$ cat config.mk
export PLATFORM = asap7
export DESIGN_NAME = ram_access_ctrl
export DESIGN_NICKNAME = d
export VERILOG_FILES = /design/src/rtl/ram_access_ctrl_pkg.sv /design/src/rtl/ram_access_ctrl.sv
export SDC_FILE = /design/constraint.sdc
export NUM_CORES = 1
export LEC_CHECK = 0
export BUFFER_PORTS_ARGS = -buffer_cell BUFx2_ASAP7_75t_R
export CAP_MARGIN = 15
export CORE_MARGIN = 1
export CORE_UTILIZATION = 50
export CORNER = BC
export DETAILED_ROUTE_END_ITERATION = 16
export HOLD_SLACK_MARGIN = 10.0
export PLACE_DENSITY = 0.82
export SYNTH_ARGS = -nofsm -noshare
export SYNTH_HDL_FRONTEND = slang
export SYNTH_SLANG_ARGS = --single-unit
$ cat constraint.sdc
# times in ps, capacitances in fF
create_clock -name clk -period 220 [get_ports clk]
set_input_delay 11 -clock clk [delete_from_list [all_inputs] [get_ports clk]]
set_output_delay 11 -clock clk [all_outputs]
set_load 1 [all_outputs]
$ cat src/rtl/ram_access_ctrl_pkg.sv
// Shared types and constants for the load/store SRAM access controller.
// Holds the bus widths, FSM state encodings and the address range check.
package ram_access_ctrl_pkg;

    localparam int ADDR_W = 32;
    localparam int DATA_W = 32;

    localparam logic [DATA_W-1:0] ZERO_WORD    = '0;
    localparam logic              TRUE         = 1'b1;
    localparam logic              FALSE        = 1'b0;
    localparam logic              WRITE_ENABLE = 1'b1;
    localparam logic              READ_ENABLE  = 1'b0;

    typedef enum logic [1:0] {
        RAM_ST_IDLE   = 2'd0,
        RAM_ST_ACCESS = 2'd1,
        RAM_ST_DONE   = 2'd2
    } ram_state_e;

    // Any byte-address bit above the SRAM word window makes the request unreachable.
    function automatic logic addr_out_of_range(input logic [ADDR_W-1:0] addr,
                                               input int unsigned       sram_aw);
        return (addr >> (sram_aw + 2)) != '0;
    endfunction

endpackage

$ cat src/rtl/ram_access_ctrl.sv
// Memory-side responder for pipeline load/store requests: latches one request,
// runs a wait-stated access on an asynchronous SRAM and returns a one-cycle ready.
module ram_access_ctrl
    import ram_access_ctrl_pkg::*;
#(
    parameter int WAIT_CYCLES = 2,
    parameter int SRAM_AW     = 20
) (
    input  logic                clk,
    input  logic                rst,
    input  logic                ram_en,
    input  logic                ram_write_en,
    input  logic [3:0]          ram_write_sel,
    input  logic [ADDR_W-1:0]   ram_addr,
    input  logic [DATA_W-1:0]   ram_write_data,
    output logic [DATA_W-1:0]   ram_read_data,
    output logic                ram_ready,
    output logic                bus_err,
    output logic                stall_req,
    output logic                sram_ce_n,
    output logic                sram_oe_n,
    output logic                sram_we_n,
    output logic [3:0]          sram_be_n,
    output logic [SRAM_AW-1:0]  sram_addr,
    output logic [DATA_W-1:0]   sram_wdata,
    output logic                sram_data_oe,
    input  logic [DATA_W-1:0]   sram_rdata
);

    localparam int CNT_W = (WAIT_CYCLES < 1) ? 1 : $clog2(WAIT_CYCLES + 1);
    localparam logic [CNT_W-1:0] CNT_LOAD = CNT_W'(WAIT_CYCLES);
    localparam logic [CNT_W-1:0] CNT_ONE  = CNT_W'(1);

    ram_state_e           state_q;
    logic [CNT_W-1:0]     cnt_q;
    logic [CNT_W-1:0]     cnt_d;
    logic                 req_we_q;
    logic [3:0]           req_sel_q;
    logic [SRAM_AW-1:0]   req_addr_q;
    logic [DATA_W-1:0]    req_wdata_q;
    logic [DATA_W-1:0]    rdata_q;
    logic                 ready_q;
    logic                 bus_err_q;
    logic                 ce_n_q;
    logic                 oe_n_q;
    logic                 we_n_q;
    logic [3:0]           be_n_q;
    logic                 data_oe_q;

    logic                 req_oor_d;
    logic                 req_nop_d;
    logic                 req_is_store_d;
    logic                 unused_addr_lsb;

    assign unused_addr_lsb = ^ram_addr[1:0];

    always_comb begin
        req_is_store_d = (ram_write_en == WRITE_ENABLE);
        req_oor_d      = addr_out_of_range(ram_addr, SRAM_AW);
        req_nop_d      = req_is_store_d && (ram_write_sel == 4'b0000);
        cnt_d          = (cnt_q != '0) ? (cnt_q - CNT_ONE) : cnt_q;
    end

    always_ff @(posedge clk or negedge rst) begin
        if (!rst) begin
            state_q     <= RAM_ST_IDLE;
            cnt_q       <= '0;
            req_we_q    <= READ_ENABLE;
            req_sel_q   <= 4'b0000;
            req_addr_q  <= '0;
            req_wdata_q <= ZERO_WORD;
            rdata_q     <= ZERO_WORD;
            ready_q     <= FALSE;
            bus_err_q   <= FALSE;
            ce_n_q      <= 1'b1;
            oe_n_q      <= 1'b1;
            we_n_q      <= 1'b1;
            be_n_q      <= 4'b1111;
            data_oe_q   <= FALSE;
        end else begin
            ready_q   <= FALSE;
            bus_err_q <= FALSE;
            case (state_q)
                RAM_ST_IDLE: begin
                    if (ram_en) begin
                        req_we_q    <= ram_write_en;
                        req_sel_q   <= ram_write_sel;
                        req_addr_q  <= ram_addr[SRAM_AW+1:2];
                        req_wdata_q <= ram_write_data;
                        cnt_q       <= CNT_LOAD;
                        if (req_oor_d || req_nop_d) begin
                            // Nothing to do on the SRAM: answer on the next cycle.
                            state_q   <= RAM_ST_DONE;
                            ready_q   <= TRUE;
                            bus_err_q <= req_oor_d;
                            rdata_q   <= ZERO_WORD;
                        end else begin
                            state_q   <= RAM_ST_ACCESS;
                            ce_n_q    <= 1'b0;
                            oe_n_q    <= req_is_store_d;
                            we_n_q    <= !req_is_store_d;
                            be_n_q    <= req_is_store_d ? ~ram_write_sel : 4'b0000;
                            data_oe_q <= req_is_store_d;
                        end
                    end
                end
                RAM_ST_ACCESS: begin
                    if (cnt_q != '0) begin
                        cnt_q <= cnt_d;
                        // Release WE one cycle early so data is held past the strobe edge.
                        if (cnt_q == CNT_ONE && req_we_q == WRITE_ENABLE) begin
                            we_n_q <= 1'b1;
                        end
                    end else begin
                        state_q   <= RAM_ST_DONE;
                        ready_q   <= TRUE;
                        rdata_q   <= (req_we_q == WRITE_ENABLE) ? ZERO_WORD : sram_rdata;
                        ce_n_q    <= 1'b1;
                        oe_n_q    <= 1'b1;
                        we_n_q    <= 1'b1;
                        be_n_q    <= 4'b1111;
                        data_oe_q <= FALSE;
                    end
                end
                RAM_ST_DONE: begin
                    state_q <= RAM_ST_IDLE;
                end
                default: begin
                    state_q <= RAM_ST_IDLE;
                end
            endcase
        end
    end

    assign stall_req     = ((state_q == RAM_ST_IDLE) && ram_en) || (state_q == RAM_ST_ACCESS);
    assign ram_read_data = rdata_q;
    assign ram_ready     = ready_q;
    assign bus_err       = bus_err_q;
    assign sram_ce_n     = ce_n_q;
    assign sram_oe_n     = oe_n_q;
    assign sram_we_n     = we_n_q;
    assign sram_be_n     = be_n_q;
    assign sram_addr     = req_addr_q;
    assign sram_wdata    = req_wdata_q;
    assign sram_data_oe  = data_oe_q;

    logic [3:0] unused_sel;
    assign unused_sel = req_sel_q;

endmodule
==> results.py, run 1 <==
metrics = {
    "run_status": {
        "status": "finished, final reports clean",
    },
    "sta": {
        "slew_viol_final": 0,
        "hold_viol": 0,
        "fin_setup_tns_ps": 0,
        "holdWs_ps": 11.1,
        "max_freq_mhz": 4730,
        "rsz0062_at_grt": "no",
        "fin_crit_ps": 211,
        "setup_viol": 0,
        "finClkSkew_ps": 3.68,
        "layout_worst_path_cycle_share_pct": 96.1,
        "tightestPinTransition_ps": 88.2,
        "timing.slew.headroom_pct": 72.4,
    },
    "floorplan": {
        "die_w_um": 13.2,
        "io_pins": 199,
        "start_util_pct": 50.5,
        "coreArea_sq_um": 123,
        "fp-row-count": 41,
        "die_area_sq_um": 173,
        "die_height_um": 13.2,
    },
    "finish": {
        "drive_above_1_share_pct": 60.1,
        "diodes": 0,
        "fillers": 413,
        "area_growth_pct": 66.7,
        "stdcell_area_sq_um": 104,
        "nNetsFinal": 1075,
        "fin_cells": 1057,
    },
    "grt": {
        "grt_pass1_wl_mm": 2.64,
        "gr-total-overflow": 0,
        "grt_max_degree": 48,
        "grt.total_usage_pct": 11.6,
        "grt_pass1_vias": 5485,
    },
    "placement": {
        "place_area_sq_um": 82.0,
        "io_buffer_count": 196,
        "globalplace.congestion": 0.561,
        "dpl.hpwl_mm": 1.04,
        "post-place-cells": 772,
    },
    "detailed_routing": {
        "drt_wl_total_mm": 2.02,
        "drt_iter0_markers": 116,
        "final_antenna_net_count": 0,
        "avgRoutedWirePerCell_um": 1.91,
        "first_pass_iters": 4,
        "m3_length_mm": 1.05,
        "remaining_drc_errors": 0,
        "routedLengthm2_um": 579,
        "via_count": 6515,
        "m4_length_um": 279,
        "viasPerCell": 6.16,
    },
    "critical_path": {
        "crit_buf_inv": 3,
        "slowest_delay_ps": 45,
        "worstSetupPathType": "reg -> out",
        "slowest_stage": "DFFASRHQNx1",
        "startpoint_type": "flop",
        "cp_max_fo": 42,
        "worstPathRequired_ps": 209,
        "cp_top_family": "buffers and inverters",
        "endpoint_kind": "output pin",
        "crit_arrival_ps": 200,
        "path_cells": "BUFx3, AND3x2, BUFx10, AO21x1, BUFx2",
    },
    "synth": {
        "synth_top_area_share_pct": 60.3,
        "syn_avg_cell_area_sq_um": 0.152,
        "synth_area_leaders": "DFFASRHQNx1 (60%), AO21x1 (8.0%), AND2x2 (7.6%)",
        "synth_top_cell_by_area": "DFFASRHQNx1",
        "ys_types": 26,
        "synth_cells": 410,
        "yosysSeqAreaShare_pct": 60.3,
        "synth_warnings": 1,
        "synth_area_sq_um": 62.2,
        "synth-seq-cells": 99,
    },
    "clock_tree": {
        "clockBufferDepth": 2,
        "clk_latency_ps": 48,
        "cts.sinks": 99,
        "cts.clk_slew.worst_paths_ps": 22,
        "cts_root_buffer": "BUFx4",
        "cts_buffers": 9,
        "tritoncts": "built",
        "htree_levels": 3,
    },
    "run": {
        "drv_cap": 0,
    },
    "power_and_ir_drop": {
        "power_mw": 1.37,
        "powerDensity_nw_per_um2": 13200,
        "p_leak_nw": 50.5,
        "ir_worst_vdd_mv": 8.60,
    },
    "min_path": {
        "hp-class": "in -> reg",
    },
}
-- through the flow --
step / util [%] / worst slack, ps
floorplan: - / 30.0
global placement: 66.6 / 17.2
detailed placement: 66.6 / 13.2
CTS: 77.6 / 3.15
global route: 84.2 / 1.15
finish: 84.2 / 8.65
-- cell usage in the layout (no fill, tap or decap), types with 2 or more instances in the layout --
master / n
INVx3: 2
BUFx3: 8
AO21x1: 57
AO32x1: 6
AO32x2: 30
AND2x2: 54
BUFx4: 9
TIEHIx1: 99
NAND2x1: 7
BUFx12: 2
OR4x1: 3
DFFASRHQNx1: 99
INVx1: 106
BUFx2: 464
AOI21x1: 3
OR3x1: 4
OA21x2: 6
-- sequential cells by signal (all words and copies together), names as in the netlist, 2 cells and up --
| signal | flops |
|---|---|
| ram_read_data | 32 |
| state_q | 2 |
| cnt_q | 2 |
| sram_be_n | 4 |
| sram_wdata | 32 |
| sram_addr | 20 |
-- worst paths after layout --
check	startpoint	endpoint	slack (ps)	cells after the start
worst max-delay path	state_q[1]$_DFFE_PN0P_	stall_req	9	5
worst min-delay path	sram_rdata[19]	ram_read_data[19]$_DFFE_PN0P_	11	5
worst max register to register	state_q[0]$_DFFE_PN0P_	ram_read_data[17]$_DFFE_PN0P_	10	5
worst min register to register	sram_data_oe$_DFFE_PN0P_	sram_data_oe$_DFFE_PN0P_	39	1
max in group asynchronous	rst	sram_be_n[3]$_DFFE_PN1P_	143	5
min in group asynchronous	rst	sram_wdata[24]$_DFFE_PN0P_	21	5
-- kinds of logic (layout without fill, tap and decap cells) --
group,after synthesis,count (layout),share of synthesized area (%)
compound gates,105,106,17.8
buf+inv,130,596,10.7
flops,99,99,60.3
other cells,1,99,0.0703
simple gates,75,75,11.1
-- power by group --
| part | switching [mW] | internal [mW] | total [mW] | leakage (nW) |
|---|---|---|---|---|
| combinational | 0.183 | 0.221 | 0.404 | 38.2 |
| clock | 0.222 | 0.187 | 0.409 | 1.46 |
| sequential | 0.0195 | 0.535 | 0.555 | 10.8 |
| total | 0.424 | 0.944 | 1.37 | 50.5 |
-- synth_stat cells --
cell type    number
OR4x1             3
OA31x2            1
OAI22x1           1
AND2x2           54
OAI21x1           1
DFFASRHQNx1      99
OR3x1             4
OA21x2            6
BUFx2            18
AND5x2            1
INVx2             1
NOR2x2            1
AND3x1            2
BUFx6f            4
AOI21x1           3
AO32x2           29
NAND2x1           7
TIEHIx1           1
BUFx3             1
OA211x2           1
OR2x2             1
NOR2x1            1
AND5x1            1
AO32x1            6
INVx1           106
AO21x1           57
-- worst min-delay path, delay by kind of cell --
family / cells / cell delay, ps
buffers and inverters: 4 / 48
AOI/OAI and AO/OA: 1 / 15
-- layout make-up --
class,instances,area (sq um),share of cell area (%)
inverter,107,4.69,4.53
timing repair buffer,474,34.9,33.6
multi-input combinational,181,18.1,17.4
clock buffer,12,1.56,1.50
clock inverter,3,0.233,0.225
sequential,99,37.5,36.2
tap,82,2.39,2.31
tie,99,4.33,4.18
-- layer usage --
metal,vias up,track usage [%],share of wire [%]
M2,3352,23.4,29
M6,0,0,0
M3,710,24.0,52
M7,-,0,0
M4,127,4.84,14
M5,2,5.09,5.3
M1,2324,-,-
-- repair_timing --
action | CTS | global route
gates cloned | 0 | 1
hold endpoints to repair | 118 | 62
endpoints found under the setup margin | 1 | 20
hold buffers | 160 | 108
setup buffers | 0 | 1
resized for setup | 4 | 3
pin swaps | 0 | 1
(Power assumes the default switching activity.)
==> run 2, diff against run 1 <==
--- a/config.mk
+++ b/config.mk
@@ -8,11 +8,11 @@
 export BUFFER_PORTS_ARGS = -buffer_cell BUFx2_ASAP7_75t_R
 export CAP_MARGIN = 15
 export CORE_MARGIN = 1
-export CORE_UTILIZATION = 50
+export CORE_UTILIZATION = 45
 export CORNER = BC
 export DETAILED_ROUTE_END_ITERATION = 16
 export HOLD_SLACK_MARGIN = 10.0
-export PLACE_DENSITY = 0.82
+export PLACE_DENSITY = 0.78
 export SYNTH_ARGS = -nofsm -noshare
 export SYNTH_HDL_FRONTEND = slang
 export SYNTH_SLANG_ARGS = --single-unit
==> constraint.sdc (replaced) <==
# times in ps, capacitances in fF
create_clock -name clk -period 180 [get_ports clk]
set_input_delay 9 -clock clk [delete_from_list [all_inputs] [get_ports clk]]
set_output_delay 9 -clock clk [all_outputs]
set_load 1 [all_outputs]
==> run 2 against run 1 <==
  * Design area up 4.7%
  * Worst hold slack better by 0.63 ps
  * Count of clock-buffer cells in the layout is 2 higher
  * Clock power increased by 18%
  * The run now ends with setup timing unresolved
  * Critical path type is now reg -> reg
  * Largest power group unchanged
==> results.py, run 2 (synthesis gave the netlist of run 1 again) <==
metrics = {
    "detailed_routing": {
        "drt_wl_total_mm": 2.14,
        "remaining_drc_errors": 0,
        "viasPerCell": 5.99,
        "avgRoutedWirePerCell_um": 1.93,
        "drt_iter0_markers": 156,
        "via_count": 6664,
        "final_antenna_net_count": 0,
        "first_pass_iters": 4,
    },
    "sta": {
        "setup_ws_ps": -11.0,
        "hold_viol": 0,
        "max_freq_mhz": 5240,
        "fin_crit_ps": 191,
        "finClkSkew_ps": 3.72,
        "setup_viol": 39,
        "rsz0062_at_grt": "yes",
        "slew_viol_final": 0,
        "layout_worst_path_cycle_share_pct": 106,
        "tightestPinTransition_ps": 76.0,
        "fin_setup_tns_ps": -329,
        "timing.slew.headroom_pct": 76.3,
    },
    "floorplan": {
        "io_pins": 199,
        "coreArea_sq_um": 136,
        "die_area_sq_um": 189,
        "die_w_um": 13.8,
        "fp-row-count": 43,
        "start_util_pct": 45.7,
        "die_height_um": 13.8,
    },
    "finish": {
        "final_cell_mix": "BUFx2 (498), INVx1 (106), DFFASRHQNx1 (99), TIEHIx1 (99), AO21x1 (57)",
        "area_growth_pct": 74.5,
        "fillers": 501,
        "final_common_cell": "BUFx2",
        "fin_util_pct": 79.8,
        "drive_above_1_share_pct": 62.2,
        "multi_input_area_sq_um": 18.1,
        "nNetsFinal": 1126,
        "diodes": 0,
        "regArea_sq_um": 37.5,
    },
    "critical_path": {
        "r2r_slack_ps": -11,
        "cp_max_fo": 11,
        "worstSetupPathType": "reg -> reg",
        "endpoint_kind": "flop",
        "worstPathRequired_ps": 225,
        "r2r_end": "ram_read_data[23]$_DFFE_PN0P_",
        "crit_arrival_ps": 236,
        "startpoint_type": "flop",
        "crit_start": "state_q[0]$_DFFE_PN0P_",
        "endpoint": "ram_read_data[23]$_DFFE_PN0P_",
        "r2r-start": "state_q[0]$_DFFE_PN0P_",
        "rr_worst_depth": 6,
    },
    "grt": {
        "grt.total_usage_pct": 11.0,
        "grt_use_m3_pct": 22.0,
        "grt_pass1_vias": 5659,
        "grt_max_degree": 58,
        "grt_use_m2_pct": 23.1,
        "grt_pass1_wl_mm": 2.71,
        "gr-total-overflow": 0,
        "grt.busiest_layer": "M2",
        "use_m4_pct": 4.52,
    },
    "power_and_ir_drop": {
        "p_leak_nw": 54.6,
        "powerDensity_nw_per_um2": 15500,
        "ir_worst_vdd_mv": 7.56,
    },
    "placement": {
        "dpl.hpwl_mm": 1.07,
        "globalplace.congestion": 0.595,
        "io_buffer_count": 196,
    },
    "clock_tree": {
        "cts_buffers": 9,
        "clockBufferDepth": 2,
        "htree_levels": 3,
        "clk_latency_ps": 49,
        "cts.clk_slew.worst_paths_ps": 21,
        "tritoncts": "built",
        "cts.sinks": 99,
        "cts_root_buffer": "BUFx4",
    },
    "run": {
        "drv_cap": 0,
    },
    "min_path": {
        "hp-class": "in -> reg",
    },
    "run_status": {
        "status": "complete, but fails checks",
        "violations": "setup timing",
    },
}
run 2: cell types whose count changed in the layout (fill, tap and decap cells not counted), moves of 2 or more:
cell	delta
BUFx2	+34
BUFx3	+12
BUFx4f	+2
BUFx6f	+5
run 2: where the power goes:
group / internal, mW / switching [mW] / total, mW
clock: 0.219 / 0.263 / 0.481
combinational: 0.297 / 0.233 / 0.530
sequential: 0.655 / 0.0225 / 0.677
run 2: metrics by stage:
stage	cells	setup slack (ps)	total power, mW	area (sq um)	hold slack, ps
2_1_floorplan	508	-5.12	0.890	66.6	-16.8
3_3_place_gp	786	4.89	1.05	83.5	23.1
3_5_place_dp	786	3.13	1.05	83.5	23.5
4_1_cts	972	-7.08	1.60	98.2	-17.1
5_1_grt	1112	-15.0	1.73	109	9.87
6_report	1112	-11.0	1.69	109	11.8
run 2: layout make-up:
cell class	instances	share of cell area, %
Timing Repair Buffer	526	36.6
Sequential cell	99	34.6
Multi-Input combinational cell	180	16.7
Inverter	107	4.32
Tie cell	99	3.99
Tap cell	86	2.31
Clock buffer	14	1.48
Clock inverter	1	0.0671
run 2: metal layers:
metal | wire length, um | part of all wire, %
M7 | 0 | 0
M6 | 0 | 0
M5 | 135 | 6.3
M4 | 301 | 14
M3 | 1100 | 51
M2 | 605 | 28
run 2: timing repair:
action | 4_1_cts | 5_1_grt
cloned | 2 | 1
setup endpoints to repair | 1 | 68
hold buffers | 163 | 137
setup buffers | 6 | 2
gates resized for setup | 7 | 7
hold endpoints to repair | 125 | 77
pin swaps | 13 | 1
run 2: worst min-delay path by stage:
stage	start	end	cells after the start
after CTS	ram_write_data[27]	sram_wdata[27]$_DFFE_PN0P_	3
after global routing	sram_rdata[29]	ram_read_data[29]$_DFFE_PN0P_	5
after detailed placement	rst	sram_data_oe$_DFFE_PN0P_	1
after global placement	rst	sram_data_oe$_DFFE_PN0P_	1
final	sram_rdata[29]	ram_read_data[29]$_DFFE_PN0P_	5
after floorplan	rst	sram_be_n[0]$_DFFE_PN1P_	0
run 2: worst max-delay path: stages, from the launching register on:
cell         delay (ps)
DFFASRHQNx1          46
BUFx3                18
BUFx6f               12
OR3x1                25
AO32x2               36
BUFx6f               18
AO32x2               27
